--- src/rtl/fir_pkg.sv ---
// Shared types, constants and the accumulator saturation helper
// for the time-multiplexed FIR core.
package fir_pkg;

    typedef enum logic [1:0] {
        IDLE,
        LOAD,
        MAC,
        DONE
    } fir_state_t;

    localparam int N_DEF  = 16;
    localparam int Q_FRAC = N_DEF / 2;

    localparam logic [N_DEF-1:0] SAT_POS = 16'h7FFF;
    localparam logic [N_DEF-1:0] SAT_NEG = 16'h8000;

    // Clamp a sign-extended accumulator into the signed range of an n-bit word.
    function automatic logic signed [31:0] sat_acc(
        input logic signed [31:0] acc,
        input int                 n
    );
        logic signed [31:0] hi;
        logic signed [31:0] lo;
        hi = (32'sd1 <<< (n - 1)) - 32'sd1;
        lo = -(32'sd1 <<< (n - 1));
        if (acc > hi) begin
            sat_acc = hi;
        end else if (acc < lo) begin
            sat_acc = lo;
        end else begin
            sat_acc = acc;
        end
    endfunction

endpackage

--- src/rtl/fir_delay_line.sv ---
// TAPS x N register file with one write port and one combinational
// read port; serves as both the sample history and the coefficient bank.
module fir_delay_line
    import fir_pkg::*;
#(
    parameter  int N    = 16,
    parameter  int TAPS = 8,
    localparam int AW   = $clog2(TAPS)
) (
    input  logic          clk,
    input  logic          rst_n,
    input  logic          we,
    input  logic [AW-1:0] waddr,
    input  logic [N-1:0]  wdata,
    input  logic [AW-1:0] raddr,
    output logic [N-1:0]  rdata
);

    logic [N-1:0] mem_q [TAPS];

    always_ff @(posedge clk or negedge rst_n) begin
        if (!rst_n) begin
            for (int i = 0; i < TAPS; i++) begin
                mem_q[i] <= '0;
            end
        end else if (we) begin
            mem_q[waddr] <= wdata;
        end
    end

    assign rdata = mem_q[raddr];

endmodule

--- src/rtl/fir_mac_sequencer.sv ---
// Time-multiplexed FIR core: one sample in, TAPS multiply-accumulate
// steps through the external multiplier, one saturated sample out.
module fir_mac_sequencer
    import fir_pkg::*;
#(
    parameter  int N    = 16,
    parameter  int TAPS = 8,
    localparam int AW   = $clog2(TAPS)
) (
    input  logic          clk,
    input  logic          rst_n,
    input  logic          in_valid,
    input  logic [N-1:0]  in_data,
    output logic          in_ready,
    input  logic          coef_we,
    input  logic [AW-1:0] coef_addr,
    input  logic [N-1:0]  coef_wdata,
    output logic [N-1:0]  mul_a,
    output logic [N-1:0]  mul_b,
    input  logic [N-1:0]  mul_p,
    output logic          out_valid,
    output logic [N-1:0]  out_data,
    input  logic          out_ready
);

    fir_state_t state_q, state_d;

    logic [AW-1:0] wr_ptr_q, wr_ptr_d;
    logic [AW-1:0] k_q, k_d;
    logic [AW-1:0] rd_k;
    logic [AW-1:0] x_raddr;

    logic signed [N+AW-1:0] acc_q, acc_d;

    logic [N-1:0] mul_a_q, mul_a_d;
    logic [N-1:0] mul_b_q, mul_b_d;
    logic [N-1:0] out_q, out_d;
    logic [N-1:0] x_rdata, h_rdata;

    logic x_we, h_we;

    assign x_we = (state_q == IDLE) && in_valid;
    assign h_we = (state_q == IDLE) && coef_we;

    // While accumulating tap k, the operands for tap k+1 are fetched.
    assign rd_k    = (state_q == MAC) ? k_q + AW'(1) : k_q;
    assign x_raddr = wr_ptr_q - rd_k;

    fir_delay_line #(
        .N    (N),
        .TAPS (TAPS)
    ) u_hist (
        .clk   (clk),
        .rst_n (rst_n),
        .we    (x_we),
        .waddr (wr_ptr_q),
        .wdata (in_data),
        .raddr (x_raddr),
        .rdata (x_rdata)
    );

    fir_delay_line #(
        .N    (N),
        .TAPS (TAPS)
    ) u_coef (
        .clk   (clk),
        .rst_n (rst_n),
        .we    (h_we),
        .waddr (coef_addr),
        .wdata (coef_wdata),
        .raddr (rd_k),
        .rdata (h_rdata)
    );

    always_comb begin
        state_d  = state_q;
        wr_ptr_d = wr_ptr_q;
        k_d      = k_q;
        acc_d    = acc_q;
        mul_a_d  = mul_a_q;
        mul_b_d  = mul_b_q;
        out_d    = out_q;
        unique case (state_q)
            IDLE: begin
                if (in_valid) begin
                    acc_d   = '0;
                    k_d     = '0;
                    state_d = LOAD;
                end
            end
            LOAD: begin
                mul_a_d = x_rdata;
                mul_b_d = h_rdata;
                state_d = MAC;
            end
            MAC: begin
                acc_d = acc_q + {{AW{mul_p[N-1]}}, mul_p};
                k_d   = k_q + AW'(1);
                if (k_q == AW'(TAPS - 1)) begin
                    out_d    = N'(sat_acc(32'(acc_d), N));
                    wr_ptr_d = wr_ptr_q + AW'(1);
                    state_d  = DONE;
                end else begin
                    mul_a_d = x_rdata;
                    mul_b_d = h_rdata;
                end
            end
            DONE: begin
                if (out_ready) begin
                    state_d = IDLE;
                end
            end
            default: state_d = IDLE;
        endcase
    end

    always_ff @(posedge clk or negedge rst_n) begin
        if (!rst_n) begin
            state_q  <= IDLE;
            wr_ptr_q <= '0;
            k_q      <= '0;
            acc_q    <= '0;
            mul_a_q  <= '0;
            mul_b_q  <= '0;
            out_q    <= '0;
        end else begin
            state_q  <= state_d;
            wr_ptr_q <= wr_ptr_d;
            k_q      <= k_d;
            acc_q    <= acc_d;
            mul_a_q  <= mul_a_d;
            mul_b_q  <= mul_b_d;
            out_q    <= out_d;
        end
    end

    assign in_ready  = (state_q == IDLE);
    assign out_valid = (state_q == DONE);
    assign out_data  = out_q;
    assign mul_a     = mul_a_q;
    assign mul_b     = mul_b_q;

endmodule

--- config.mk ---
export PLATFORM = asap7
export DESIGN_NAME = fir_mac_sequencer
export DESIGN_NICKNAME = d
export VERILOG_FILES = /design/src/rtl/fir_pkg.sv /design/src/rtl/fir_delay_line.sv /design/src/rtl/fir_mac_sequencer.sv
export SDC_FILE = /design/constraint.sdc
export NUM_CORES = 1
export LEC_CHECK = 0
export BUFFER_PORTS_ARGS = -buffer_cell BUFx3_ASAP7_75t_R
export CORE_MARGIN = 1
export CORE_UTILIZATION = 25
export CORNER = TC
export CTS_CLUSTER_DIAMETER = 20
export DETAILED_ROUTE_END_ITERATION = 7
export HOLD_SLACK_MARGIN = 3.0
export PLACE_DENSITY = 0.46
export SYNTH_ARGS = -nofsm -noshare
export SYNTH_HDL_FRONTEND = slang
export SYNTH_SLANG_ARGS = --single-unit
--- constraint.sdc ---
# times in ps, capacitances in fF
create_clock -name clk -period 495 [get_ports clk]
set_input_delay 99 -clock clk [delete_from_list [all_inputs] [get_ports clk]]
set_output_delay 99 -clock clk [all_outputs]
set_load 5 [all_outputs]
Word level (Yosys, flattened, before mapping)
Index checks and enable logic that the tools add are counted.

storage, ports and cells
  register bits after elaboration = 331
  bits in latches = 0
  bits in writable memories = 0
  memory bits (read-only) = 0
  input bits = 56
  output and inout port bits = 50
  logic and storage cells = 85
  memories = 0

cells by class
  $add $sub $neg = 4
  multiply operators = 0
  divide/modulo/power cells = 0
  magnitude comparators = 8
  equality and inequality tests = 8
  shift operators = 0
  mux-type cells = 27
  bitwise gates (word level) = 4
  reductions and logical operators = 11

operators with widths
  operator                                                                 number
  128-bit bitwise mux                                                      2
  16-bit two-way mux                                                       10
  16-bit binary-select mux with 3-bit select                               2
  16-bit demux with 3-bit select                                           2
  16-bit case mux with 2 select lines                                      2
  19-bit case mux with 2 select lines                                      1
  19-bit adder                                                             1
  19-bit by 16-bit > comparator with 1-bit output (second input constant)  1
  19-bit by 16-bit < comparator with 1-bit output (second input constant)  1
  19-bit two-way mux                                                       1
  4-bit greater-or-equal comparator (second input constant)                4
  3-bit NOT with 4-bit output                                              4
  4-bit by 1-bit < comparator with 1-bit output (second input constant)    2
  2-bit case mux with 4 select lines                                       1
  3-bit by 1-bit adder with 3-bit output (second input constant)           2
  2-bit two-way mux                                                        3
  3-bit two-way mux                                                        2
  3-bit case mux with 2 select lines                                       1
  2-bit AND reduction                                                      3
  2-bit == test (second input constant)                                    2
  1-bit logical AND                                                        4
  2-bit by 1-bit != test with 1-bit output (second input constant)         2
  2-bit != test (second input constant)                                    2
  2-bit nonzero test                                                       2
  5 further kinds                                                          5

Depth between registers and ports, before layout
Gate-level depths: netlist (run 1).

  depth after elaboration = 9
  depth in mapped cells = 14
  gate-level depth less buffers = 12

Hierarchy
A second synthesis (run 1) with hierarchy kept.

second synthesis, totals
  cells, all modules = 1770
  area total of the unflattened synthesis = 257.468 µm²

modules (own cells, without submodules)
  module             instances  cells each  area an instance (µm²)  sequential area each (µm²)
  fir_delay_line     2          653         95.368                  48.522
  fir_mac_sequencer  1          464         66.733                  28.431

Worst setup path before layout (run 1)
Ideal clock, no wire load.

  path type = register to register
  from = register state_q[1]
  to = register mul_a_q[14], in the netlist mul_a[14]
  setup time = 8.7 ps
  arrival = 476.2 ps
  data required time = 486.3 ps
  setup slack = 10.1 ps
  stages on the path, launching flop included = 15
  path buffers = 5
  clock period less this slack = 484.9 ps
  cell sequence = DFFASRHQNx1 -> BUFx3 -> INVx2 -> AND2x2 -> XNOR2x1 -> BUFx2 -> BUFx2 -> NAND2x1 -> FAx1 -> BUFx2 -> BUFx2 -> OA211x2 -> OR3x1 -> OA211x2 -> AO21x1

on the way
  longest elaborated chain between the ends = 9
  elaborated cells on any way between the ends = 13
  those cells by class = add/sub: 1; eq/ne: 3; mux: 6; bitwise: 1; reduce/logical: 2

RTL lines
  element                                                RTL line                                          source
  from (decl)                                            fir_mac_sequencer.sv:26                           fir_state_t state_q, state_d;
  from (signal assigned)                                 fir_mac_sequencer.sv:127                          state_q <= state_d;
  2-bit == test                                          fir_mac_sequencer.sv:46, fir_mac_sequencer.sv:83
  3-bit two-way mux                                      fir_mac_sequencer.sv:46                           assign rd_k = (state_q == MAC) ? k_q + AW'(1) : k_q;
  3-bit subtractor                                       fir_mac_sequencer.sv:47                           assign x_raddr = wr_ptr_q - rd_k;
  3-bit NOT with 4-bit output (not written as such)      fir_delay_line.sv:31                              assign rdata = mem_q[raddr];
  16-bit binary-select mux with 3-bit select             fir_delay_line.sv:31
  16-bit two-way mux (not written as such) (2 in a row)  fir_delay_line.sv:31
  16-bit two-way mux                                     fir_mac_sequencer.sv:99                           if (k_q == AW'(TAPS - 1)) begin
  16-bit case mux with 2 select lines                    fir_mac_sequencer.sv:83                           unique case (state_q)
  to (signal assigned)                                   fir_mac_sequencer.sv:131                          mul_a_q <= mul_a_d;
  to (decl)                                              fir_mac_sequencer.sv:35                           logic [N-1:0] mul_a_q, mul_a_d;

Several ways; a longest one is shown, not always the timed one. The select of a mux whose other input is x is not followed.
A chain may end at the register's enable or synchronous reset.

Final worst setup path (run 1)
  from = register acc_q[0]
  to = register out_q[0], in the netlist out_data[0]

on the way
  longest elaborated chain between the ends = 4
  elaborated cells on any way between the ends = 5
  those cells by class = add/sub: 1; order compare: 2; mux: 2

RTL lines
  element                                          RTL line                  source
  from (decl)                                      fir_mac_sequencer.sv:33   logic signed [N+AW-1:0] acc_q, acc_d;
  from (signal assigned)                           fir_mac_sequencer.sv:122  acc_q <= '0;
  from (signal assigned)                           fir_mac_sequencer.sv:130  acc_q <= acc_d;
  19-bit adder (*)                                 fir_mac_sequencer.sv:97   acc_d = acc_q + {{AW{mul_p[N-1]}}, mul_p};
  19-bit by 16-bit < comparator with 1-bit output  fir_pkg.sv:29             end else if (acc < lo) begin
  16-bit two-way mux                               fir_pkg.sv:29
  16-bit two-way mux (*)                           fir_pkg.sv:27             if (acc > hi) begin
  to (signal assigned)                             fir_mac_sequencer.sv:133  out_q <= out_d;
  to (decl)                                        fir_mac_sequencer.sv:37   logic [N-1:0] out_q, out_d;

Mark *: on every way between the ends. The rest lies on a longest branch, timed or not.

==> impl_results.md, run 1 <==
- Cells after Synth: 1718
- Synth Register Bits: 331
- Internal Power: 3.34 mW
- Cell Rows: 118
- Clk slew on worst S/H paths: 16 ps
- CP Capture Type: register
- Final nets: 2165
- # DRC: 0
- Remaining Overflow, GRT: 0
- Worst VDD drop: 7.36 mV
- Clock power frac: 12.5%
- Bufs on Longest Clock Path: 3
- Post-route clock period utilization: 94.5%
- Antenna Nets Post-Route: 0
- Global-route wire length before repair: 9580 µm
- CP startpoint: acc_q[0]
- Worst setup margin: 27.3 ps
- Synth-to-layout area growth: 14.8%
- Register area: 125 µm²
- Vias per Instance: 7.25
- Critical Path Start Type: register
- Final WL: 6400 µm
- Distinct cells, synth: 41
- Sw frac: 40.2%
- Status: finished, violations left
- Sequential group share of total power: 29.4%
- Async set-reset flop share out of synthesis: 100%
- Post-synth top area cell: DFFASRHQNx1
- Post-Layout Cell Count: 2420
- Dpl ws: 10.4 ps
- Dpl hpwl: 3860 µm
- Mean Syn Cell Area: 0.150 µm²
- Vias: 17500
- Cell area after placement: 286 µm²
- Peak Freq: 2140 MHz
- # clock sinks: 331
- Core area: 1020 µm²
- GR Util All Layers: 6.52%
- Dpl cells: 2376
- FF-to-FF Start: acc_q[0]
- Max-cap violations: 0
- Diode count: 0
- Critical path type: reg2reg
- P_sw: 2.25 mW
- Seq/Total Area, Yosys: 48.7%
- Ports: 106
- Power Dens Cells: 18900 nW/µm²
- Worst EP required: 566 ps
- Hold Fails Final Rpt: 0
- Worst-Margin Slew: 331 ps
- Clk root buf: BUFx8
- Pleak: 196 nW
- Cell Area, Synth: 258 µm²
- Die width: 34.1 µm
- # Post-CTS Setup Buffers: 0
- M3 wire length: 2980 µm
- Post-route cell area: 296 µm²
- Final clock skew: 9.85 ps
- CTS Buf Count: 23
- Die span in y: 34.1 µm
- GP Congestion: 0.533
- Fraction of layout cells with a size suffix above 1: 26.3%
- M4 WL: 431 µm
- Largest net degree at the start of global routing: 108
- Wire length on M2: 2840 µm
- Worst stage delay on the critical path: 74 ps
- # port buffers: 105
- Filler cell count: 4638
- Worst-path cell chain: INVx1 -> AND2x2 -> FAx1 -> INVx1 -> AO211x2 -> AND4x1 -> OA211x2 -> AO221x1 -> XNOR2x2 -> OR3x2 -> AO22x1 -> AOI22x1
- Crit path max-delay cell type: DFFASRHQNx1
- Violated checks: max-slew violations
- Critical path arrival: 539 ps
- Initial Utilization: 25.2%
- Resized cells post-CTS: 0
- Total power: 5.59 mW
- Tmin final: 468 ps
- H-tree lvl count: 1
- Top-area cell type share of the netlist area: 48.7%
- DR WL/cell: 2.64 µm
- Synthesis Warnings: 1
- Crit-path max FO: 15
- Max-slew headroom: -3.50%
- Clk Latency, worst-skew pair: 98 ps
- Final Max Slew Viols: 17
- Die area: 1160 µm²
- Initial DRC count: 416
- Hold Path Class: in2async
- Setup tns final: 0 ps
- Unrepaired setup endpoints after global routing: false
- TritonRoute pass-1 iters: 6
- Vias in the first global route: 15900
- Most used flip-flop cell after synthesis: DFFASRHQNx1
- Top cell by count, worst path: INVx1
- Multi-input logic area: 119 µm²
- CTS tree: done
- Largest cells by area after synthesis: DFFASRHQNx1, AO21x1, NOR2x1, AND2x2, OA21x2
- Final setup viols: 0
- Logic gate share of total power: 58.0%
[registers in the layout (all words and copies together) (netlist names)]
register      count
acc_q            19
k_q               3
mul_a            16
mul_b            16
out_data         16
state_q           2
u_coef.mem_q    128
u_hist.mem_q    128
wr_ptr_q          3
[area by class of cell]
type,instances,area share [%]
tie,331,4.89
timing repair buffer,151,4.71
inverter,99,1.49
tap,296,2.92
clock buffer,34,3.01
sequential,331,42.4
clock inverter,8,0.315
multi-input combinational,1170,40.3
[cell usage in the layout (no fill, tap or decap), types with 9 or more instances in the layout]
| master | instances |
|---|---|
| AND2x2 | 126 |
| BUFx6f | 9 |
| AO21x1 | 281 |
| INVx1 | 96 |
| XOR2x2 | 10 |
| OAI21x1 | 33 |
| BUFx3 | 138 |
| AOI211x1 | 35 |
| DFFASRHQNx1 | 331 |
| NOR2x1 | 203 |
| OA211x2 | 72 |
| NAND2x1 | 91 |
| AO22x1 | 11 |
| OAI22x1 | 19 |
| BUFx16f | 20 |
| XNOR2x2 | 32 |
| AO221x1 | 35 |
| OA21x2 | 86 |
| OR2x2 | 28 |
| AND3x1 | 19 |
| OR3x1 | 39 |
| AOI22x1 | 16 |
| TIEHIx1 | 331 |
[cell usage after synthesis, types with 6 or more instances]
cell         instances
AO221x1             35
OA211x2             72
XNOR2x2             32
AOI211x1            35
AO21x1             281
DFFASRHQNx1        331
OR2x2               28
INVx1               96
OR3x1               39
NOR2x1             203
AO22x1              11
OAI22x1             19
AND3x1              19
AND2x2             126
XOR2x2              10
AO32x1               6
OAI21x1             33
NAND2x1             91
AOI22x1             16
BUFx2              110
OA21x2              86
[per-stage QoR]
stage               util [%]  hold slack [ps]
detailed placement      28.0             57.3
floorplan                  -             54.8
global placement        28.0             56.7
global route            29.0             10.5
CTS                     29.0             8.54
finish                  29.0             16.1
[worst max-delay path, delay by kind of cell, from the launching register on]
family | cells | cell delay [ps]
buf+inv | 2 | 41
xor+xnor | 1 | 39
compound gates | 5 | 143
simple gates | 3 | 116
fa+ha+maj | 1 | 23
flops | 1 | 74
[worst paths after layout]
| path | end | slack, ps | depth (start not counted) |
|---|---|---|---|
| min in group clk | state_q[0] | 25 | 2 |
| min | u_hist.mem_q[109] | 16 | 2 |
| max reg2reg | out_data[0] | 27 | 12 |
| max | out_data[0] | 27 | 12 |
| max in group asynchronous | u_coef.mem_q[26] | 324 | 3 |
| min reg2reg | mul_b[10] | 56 | 1 |
[power by group through the flow]
stage | Combinational (mW) | Clock [mW] | Sequential, mW
3_3_place_gp | 3.26 | 0 | 1.66
2_1_floorplan | 2.78 | 0 | 1.61
5_1_grt | 3.43 | 0.741 | 1.67
4_1_cts | 3.28 | 0.718 | 1.65
6_report | 3.25 | 0.701 | 1.65
3_5_place_dp | 3.27 | 0 | 1.67
[layer usage]
| layer | track usage, % | part of all wire [%] | vias to the layer above |
|---|---|---|---|
| M1 | - | - | 6316 |
| M2 | 16.6 | 44 | 10400 |
| M3 | 12.6 | 47 | 686 |
| M4 | 1.66 | 6.7 | 100 |
| M5 | 1.08 | 2.3 | 0 |
| M6 | 0 | 0 | 0 |
| M7 | 0 | 0 | - |
[logic make-up (layout without fill, tap and decap cells)]
family                   Yosys count  count (layout)  synth area share (%)
XOR/XNOR                          45              45                  2.82
AND/OR/NAND/NOR                  516             516                  17.6
adder cells (fa/ha/maj)            4               4                 0.260
flip-flops                       331             331                  48.7
other                              1             331                0.0170
AO/OA/AOI/OAI                    605             605                  25.5
buffers and inverters            216             292                  5.09
[what timing repair did]
| item | in CTS | in global routing |
|---|---|---|
| hold buffers | 2 | 0 |
| endpoints found under the hold margin | 12 | 0 |
| endpoints found under the setup margin | 0 | 0 |
No activity file was read; power rests on OpenSTA's default activity.
==> inputs of run 2 (changes only) <==
Settings changed: PLACE_DENSITY 0.46 to 0.45.
Clock period 495 ps to 560 ps, I/O delays scaled along.
==> impl_results.md, run 2 (synthesis results as in run 1) <==
- Status: completed (was finished, violations left)
- # Post-CTS Setup Buffers: 0 (unchanged)
- M3 wire length: 2990 µm (was 2980 µm)
- Die width: 34.1 µm (unchanged)
- Hold-fix buffers, CTS: 0 (was 2)
- Internal Power: 2.85 mW (was 3.34 mW)
- Post-route cell area: 294 µm² (was 296 µm²)
- Worst-Margin Slew: 226 ps (was 331 ps)
- Ports: 106 (unchanged)
- Global-route wire length before repair: 9730 µm (was 9580 µm)
- Sequential group share of total power: 30.1% (was 29.4%)
- Pleak: 192 nW (was 196 nW)
- Vias in the first global route: 15900 (about the same)
- Worst VDD drop: 8.94 mV (was 7.36 mV)
- M4 WL: 445 µm (was 431 µm)
- Hold Fails Final Rpt: 0 (unchanged)
- Final Max Slew Viols: 0 (was 17)
- Die span in y: 34.1 µm (unchanged)
- Final nets: 2150 (was 2165)
- CTS tree: done (unchanged)
- Cell area after placement: 285 µm² (was 286 µm²)
- P_sw: 1.97 mW (was 2.25 mW)
- Synth-to-layout area growth: 14.0% (was 14.8%)
- Worst EP required: 649 ps (was 566 ps)
- TritonRoute pass-1 iters: 3 (was 6)
- Critical path arrival: 598 ps (was 539 ps)
- Clk slew on worst S/H paths: 16 ps (about the same)
- Clk root buf: BUFx8 (unchanged)
- Initial Utilization: 25.2% (unchanged)
- Tmin final: 509 ps (was 468 ps)
- Most frequent cells in the layout: DFFASRHQNx1, TIEHIx1, AO21x1 (unchanged)
- Max-slew headroom: 29.5% (was -3.50%)
- # DRC: 0 (unchanged)
- Resized cells post-CTS: 0 (unchanged)
- Peak Freq: 1970 MHz (was 2140 MHz)
- Final setup viols: 0 (unchanged)
- Die area: 1160 µm² (unchanged)
- Final WL: 6450 µm (was 6400 µm)
- # clock sinks: 331 (unchanged)
- Setup tns final: 0 ps (unchanged)
- CTS Buf Count: 22 (was 23)
- Wire length on M2: 2900 µm (was 2840 µm)
- Highest metal used: M5 (unchanged)
- Hold slack final: 10.6 ps (was 16.1 ps)
- Max-cap violations: 0 (unchanged)
- Initial DRC count: 425 (was 416)
- GP Congestion: 0.537 (was 0.533)
- Vias: 17400 (was 17500)
- Vias per Instance: 7.25 (about the same)
- Antenna Nets Post-Route: 0 (unchanged)
- Logic gate share of total power: 58.5% (was 58.0%)
- Remaining Overflow, GRT: 0 (unchanged)
- GR Util All Layers: 6.61% (was 6.52%)
- Post-route clock period utilization: 90.9% (was 94.5%)
- Clock power frac: 11.4% (was 12.5%)
- Power Dens Cells: 16400 nW/µm² (was 18900 nW/µm²)
- Diode count: 0 (unchanged)
- Fraction of layout cells with a size suffix above 1: 25.6% (was 26.3%)
- Dpl hpwl: 3920 µm (was 3860 µm)
- Hold Path Class: in2async (unchanged)
- Critical path type: reg2reg (unchanged)
- Core area: 1020 µm² (unchanged)
- Largest registers: u_coef.mem_q x128, u_hist.mem_q x128, acc_q x19 (unchanged)
- Critical Path Start Type: register (unchanged)
- Crit-path max FO: 64 (was 15)
- Clk Latency, worst-skew pair: 97 ps (was 98 ps)
- Unrepaired setup endpoints after global routing: false (unchanged)
- # port buffers: 105 (unchanged)
- DR WL/cell: 2.69 µm (was 2.64 µm)
- Largest net degree at the start of global routing: 118 (was 108)
- Final clock skew: 11.0 ps (was 9.85 ps)
- Bufs on Longest Clock Path: 3 (unchanged)
- CP Capture Type: register (unchanged)
- H-tree lvl count: 1 (unchanged)
- Sw frac: 40.9% (was 40.2%)
- Cell Rows: 118 (unchanged)
-- run 2: changes by cell type in the layout (fill, tap and decap cells not counted), sizes merged --
cell,delta
BUF,-22
CKINVDC,+2
-- run 2: metal layers --
metal,global-route usage (%),vias up
M3,12.8,637
M1,-,6282
M5,0.899,0
M7,0,-
M4,1.70,97
M6,0,0
M2,17.0,10400
-- run 2: path summary, 6_finish.rpt --
kind	end	from	depth (start not counted)	slack (ps)
setup / recovery	mul_a[5]	state_q[1]	11	51
hold / removal	mul_b[14]	rst_n	1	11
setup reg to reg	mul_a[5]	state_q[1]	11	51
hold reg to reg	mul_b[12]	mul_b[12]	1	56
max in group asynchronous	u_coef.mem_q[25]	rst_n	3	378
min in group clk	state_q[1]	out_ready	2	23
-- run 2: critical path, cell delays in order (launching register included) --
cell	delay, ps
DFFASRHQNx1	83
INVx2	30
AND2x2	35
NAND2x1	18
BUFx3	34
NAND2x1	27
FAx1	55
BUFx10	45
OA211x2	62
OR3x1	28
OA211x2	35
AO21x1	23
-- run 2: per-stage QoR --
| step | instances | utilization, % | total power [mW] | setup WS, ps |
|---|---|---|---|---|
| 4_1_cts | 2399 | 28.7 | 4.88 | 53.4 |
| 3_5_place_dp | 2363 | 27.9 | 4.32 | 50.3 |
| 6_report | 2400 | 28.7 | 4.83 | 51.2 |
| 5_1_grt | 2400 | 28.7 | 5.05 | 27.7 |
| 3_3_place_gp | 2363 | 27.9 | 4.31 | 54.5 |
| 2_1_floorplan | 2048 | - | 3.88 | 75.1 |
-- run 2: cell type report --
type	instances	area, µm²
multi-input combinational	1170	119
tie	331	14.5
timing repair buffer	137	13.1
clock buffer	26	7.14
sequential	331	125
fill	4554	728
clock inverter	10	1.44
inverter	99	4.40
tap	296	8.63
-- run 2: power groups by stage --
| stage | sequential [mW] | clock, mW | combinational, mW |
|---|---|---|---|
| 4_1_cts | 1.46 | 0.566 | 2.85 |
| 6_report | 1.45 | 0.551 | 2.82 |
| 3_3_place_gp | 1.47 | 0 | 2.84 |
| 3_5_place_dp | 1.47 | 0 | 2.84 |
| 5_1_grt | 1.48 | 0.587 | 2.99 |
| 2_1_floorplan | 1.43 | 0 | 2.46 |
==> inputs of run 3 (changes only) <==
Settings changed: ABC_AREA set to 1.
==> impl_results.md, run 3 <==
- Seq/Total Area, Yosys: 48.7% (about the same)
- Distinct cells, synth: 33 (was 41)
- Most used flip-flop cell after synthesis: DFFASRHQNx1 (unchanged)
- Max-slew headroom: 17.0% (was 29.5%)
- Final clock skew: 12.1 ps (was 11.0 ps)
- M4 usage: 1.52% (was 1.70%)
- Cell Area, Synth: 257 µm² (was 258 µm²)
- Top-area cell type share of the netlist area: 48.7% (about the same)
- FF-to-FF Start: state_q[1] (unchanged)
- Tmin final: 533 ps (was 509 ps)
- H-tree lvl count: 1 (unchanged)
- CP startpoint: state_q[1] (unchanged)
- Largest net degree at the start of global routing: 116 (was 118)
- Synth Register Bits: 331 (unchanged)
- Global Route M2 Usage: 15.8% (was 17.0%)
- Final nets: 2219 (was 2150)
- Async set-reset flop share out of synthesis: 100% (unchanged)
- CTS tree: done (unchanged)
- Global-route wire length before repair: 9490 µm (was 9730 µm)
- Synthesis Warnings: 1 (unchanged)
- Most common cell after layout, fill and taps aside: AO21x1
- Post-synth top area cell: DFFASRHQNx1 (unchanged)
- Largest cells by area after synthesis: DFFASRHQNx1, AO21x1, NOR2x1, NAND2x1, AOI21x1 (was DFFASRHQNx1, AO21x1, NOR2x1, AND2x2, OA21x2)
- Bufs on Longest Clock Path: 3 (unchanged)
- Largest registers: u_coef.mem_q x128, u_hist.mem_q x128, acc_q x19 (unchanged)
- Critical path type: reg2reg (unchanged)
- Hold Path Class: in2async (unchanged)
- Cells after Synth: 1773 (was 1718)
- TritonRoute pass-1 iters: 4 (was 3)
- Fraction of layout cells with a size suffix above 1: 18.0% (was 25.6%)
- Antenna Nets Post-Route: 0 (unchanged)
- Max-cap violations: 0 (unchanged)
- Hold Fails Final Rpt: 0 (unchanged)
- Clk Latency, worst-skew pair: 97 ps (about the same)
- Diode count: 0 (unchanged)
- Synth-to-layout area growth: 14.7% (was 14.0%)
- Die span in y: 34.1 µm (about the same)
- Most frequent cell after synthesis: AO21x1 (was DFFASRHQNx1)
- CTS Buf Count: 22 (unchanged)
- Setup tns final: 0 ps (unchanged)
- Crit-path max FO: 18 (was 64)
- Hold-fix buffers, CTS: 0 (unchanged)
- Final setup viols: 0 (unchanged)
- Cell Rows: 118 (unchanged)
- Ports: 106 (unchanged)
- Worst EP required: 631 ps (was 649 ps)
- Clk root buf: BUFx8 (unchanged)
- Vias in the first global route: 16000 (was 15900)
- GP Congestion: 0.538 (was 0.537)
- Core area: 1020 µm² (about the same)
- Clk slew on worst S/H paths: 16 ps (about the same)
- Global route hottest layer: M2 (unchanged)
- Post-route clock period utilization: 95.1% (was 90.9%)
- Mean Syn Cell Area: 0.145 µm² (was 0.150 µm²)
- Worst-Margin Slew: 266 ps (was 226 ps)
- Final WL: 6270 µm (was 6450 µm)
- Dpl hpwl: 3840 µm (was 3920 µm)
- Post-synth top cells: AO21x1, DFFASRHQNx1, NOR2x1 (was DFFASRHQNx1, AO21x1, NOR2x1)
- Status: completed (unchanged)
- Vias: 17200 (was 17400)
- Remaining Overflow, GRT: 0 (unchanged)
- GR Util All Layers: 6.44% (was 6.61%)
- M3 global-route usage: 12.8% (about the same)
- Vias per Instance: 6.96 (was 7.25)
- Final Max Slew Viols: 0 (unchanged)
- Critical Path Start Type: register (unchanged)
- Peak Freq: 1880 MHz (was 1970 MHz)
- DR WL/cell: 2.54 µm (was 2.69 µm)
- CP Capture Type: register (unchanged)
- # clock sinks: 331 (unchanged)
- Unrepaired setup endpoints after global routing: false (unchanged)
- # port buffers: 105 (unchanged)
- Initial DRC count: 406 (was 425)
- Critical path arrival: 604 ps (was 598 ps)
- Die width: 34.1 µm (about the same)
- Initial Utilization: 25.2% (about the same)
- Die area: 1160 µm² (about the same)
- # DRC: 0 (unchanged)
- Most frequent cells in the layout: AO21x1, DFFASRHQNx1, TIEHIx1 (was DFFASRHQNx1, TIEHIx1, AO21x1)
## run 3: cell families after synthesis
kind of cell | share of synthesized area [%]
xor gates and xnor gates | 2.81
AOI/OAI and AO/OA | 25.3
other | 0.0170
adders and majority gates | 0.159
and+or+nand+nor | 17.3
buffers and inverters | 5.63
DFF | 48.7
## run 3: repair_timing
action / CTS / global route
resized for setup: 0 / 1
setup buffers: 0 / 0
endpoints found under the setup margin: 0 / 5
endpoints found under the hold margin: 0 / 0
## run 3: path summary, 6_finish.rpt
| kind | cells past startpoint | endpoint | slack [ps] |
|---|---|---|---|
| worst min register to register | 1 | mul_b[0] | 58 |
| min in group clk | 2 | u_hist.mem_q[47] | 41 |
| max in group asynchronous | 2 | u_hist.mem_q[10] | 314 |
| worst min-delay path | 1 | mul_b[11] | 25 |
| worst max register to register | 14 | mul_a[15] | 27 |
| worst max-delay path | 14 | mul_a[15] | 27 |
## run 3: metrics by stage
| stage | instance area, µm² | utilization, % | std cells | worst slack, ps | hold slack (ps) |
|---|---|---|---|---|---|
| 5_1_grt | 295 | 28.9 | 2473 | 2.10 | 20.5 |
| 3_3_place_gp | 285 | 28.0 | 2433 | 22.8 | 58.2 |
| 2_1_floorplan | 272 | - | 2103 | 33.8 | 56.0 |
| 6_report | 295 | 28.9 | 2473 | 27.3 | 24.7 |
| 4_1_cts | 295 | 28.9 | 2473 | 9.35 | 20.3 |
| 3_5_place_dp | 285 | 28.0 | 2433 | 13.2 | 57.8 |
## run 3: critical path: stages (launching register included)
cell and delay (ps):
DFFASRHQNx1 79, INVx3 38, NAND2x2 38, AO21x1 25, NOR2x1 13, AO21x2 29, INVx1 18, FAx1 57
INVx1 66, BUFx3 47, OA21x2 26, OA21x2 22, NOR2x1 10, AO21x1 23, OAI21x1 13
## run 3: area by class of cell
cell class              count  area [µm²]
clock buffers              34        8.81
fillers                  4690         725
well taps                 296        8.63
clock inverters             6        1.05
inverters                 143        6.39
multi-input cells        1192         117
flip-flops and latches    331         125
repair buffers            140        13.1
tie cells                 331        14.5
## run 3: metal layers
| metal | vias to the layer above | wire, µm | part of all wire (%) |
|---|---|---|---|
| M1 | 6313 | - | - |
| M5 | 2 | 196 | 3.1 |
| M6 | 2 | 0 | 0 |
| M7 | - | 11 | 0.18 |
| M3 | 686 | 2970 | 47 |
| M4 | 101 | 434 | 6.9 |
| M2 | 10100 | 2660 | 42 |
Power of run 3 is left out: the tool's default activity adds up to more than one toggle a clock period on the data nets, which glitch-free logic cannot reach.
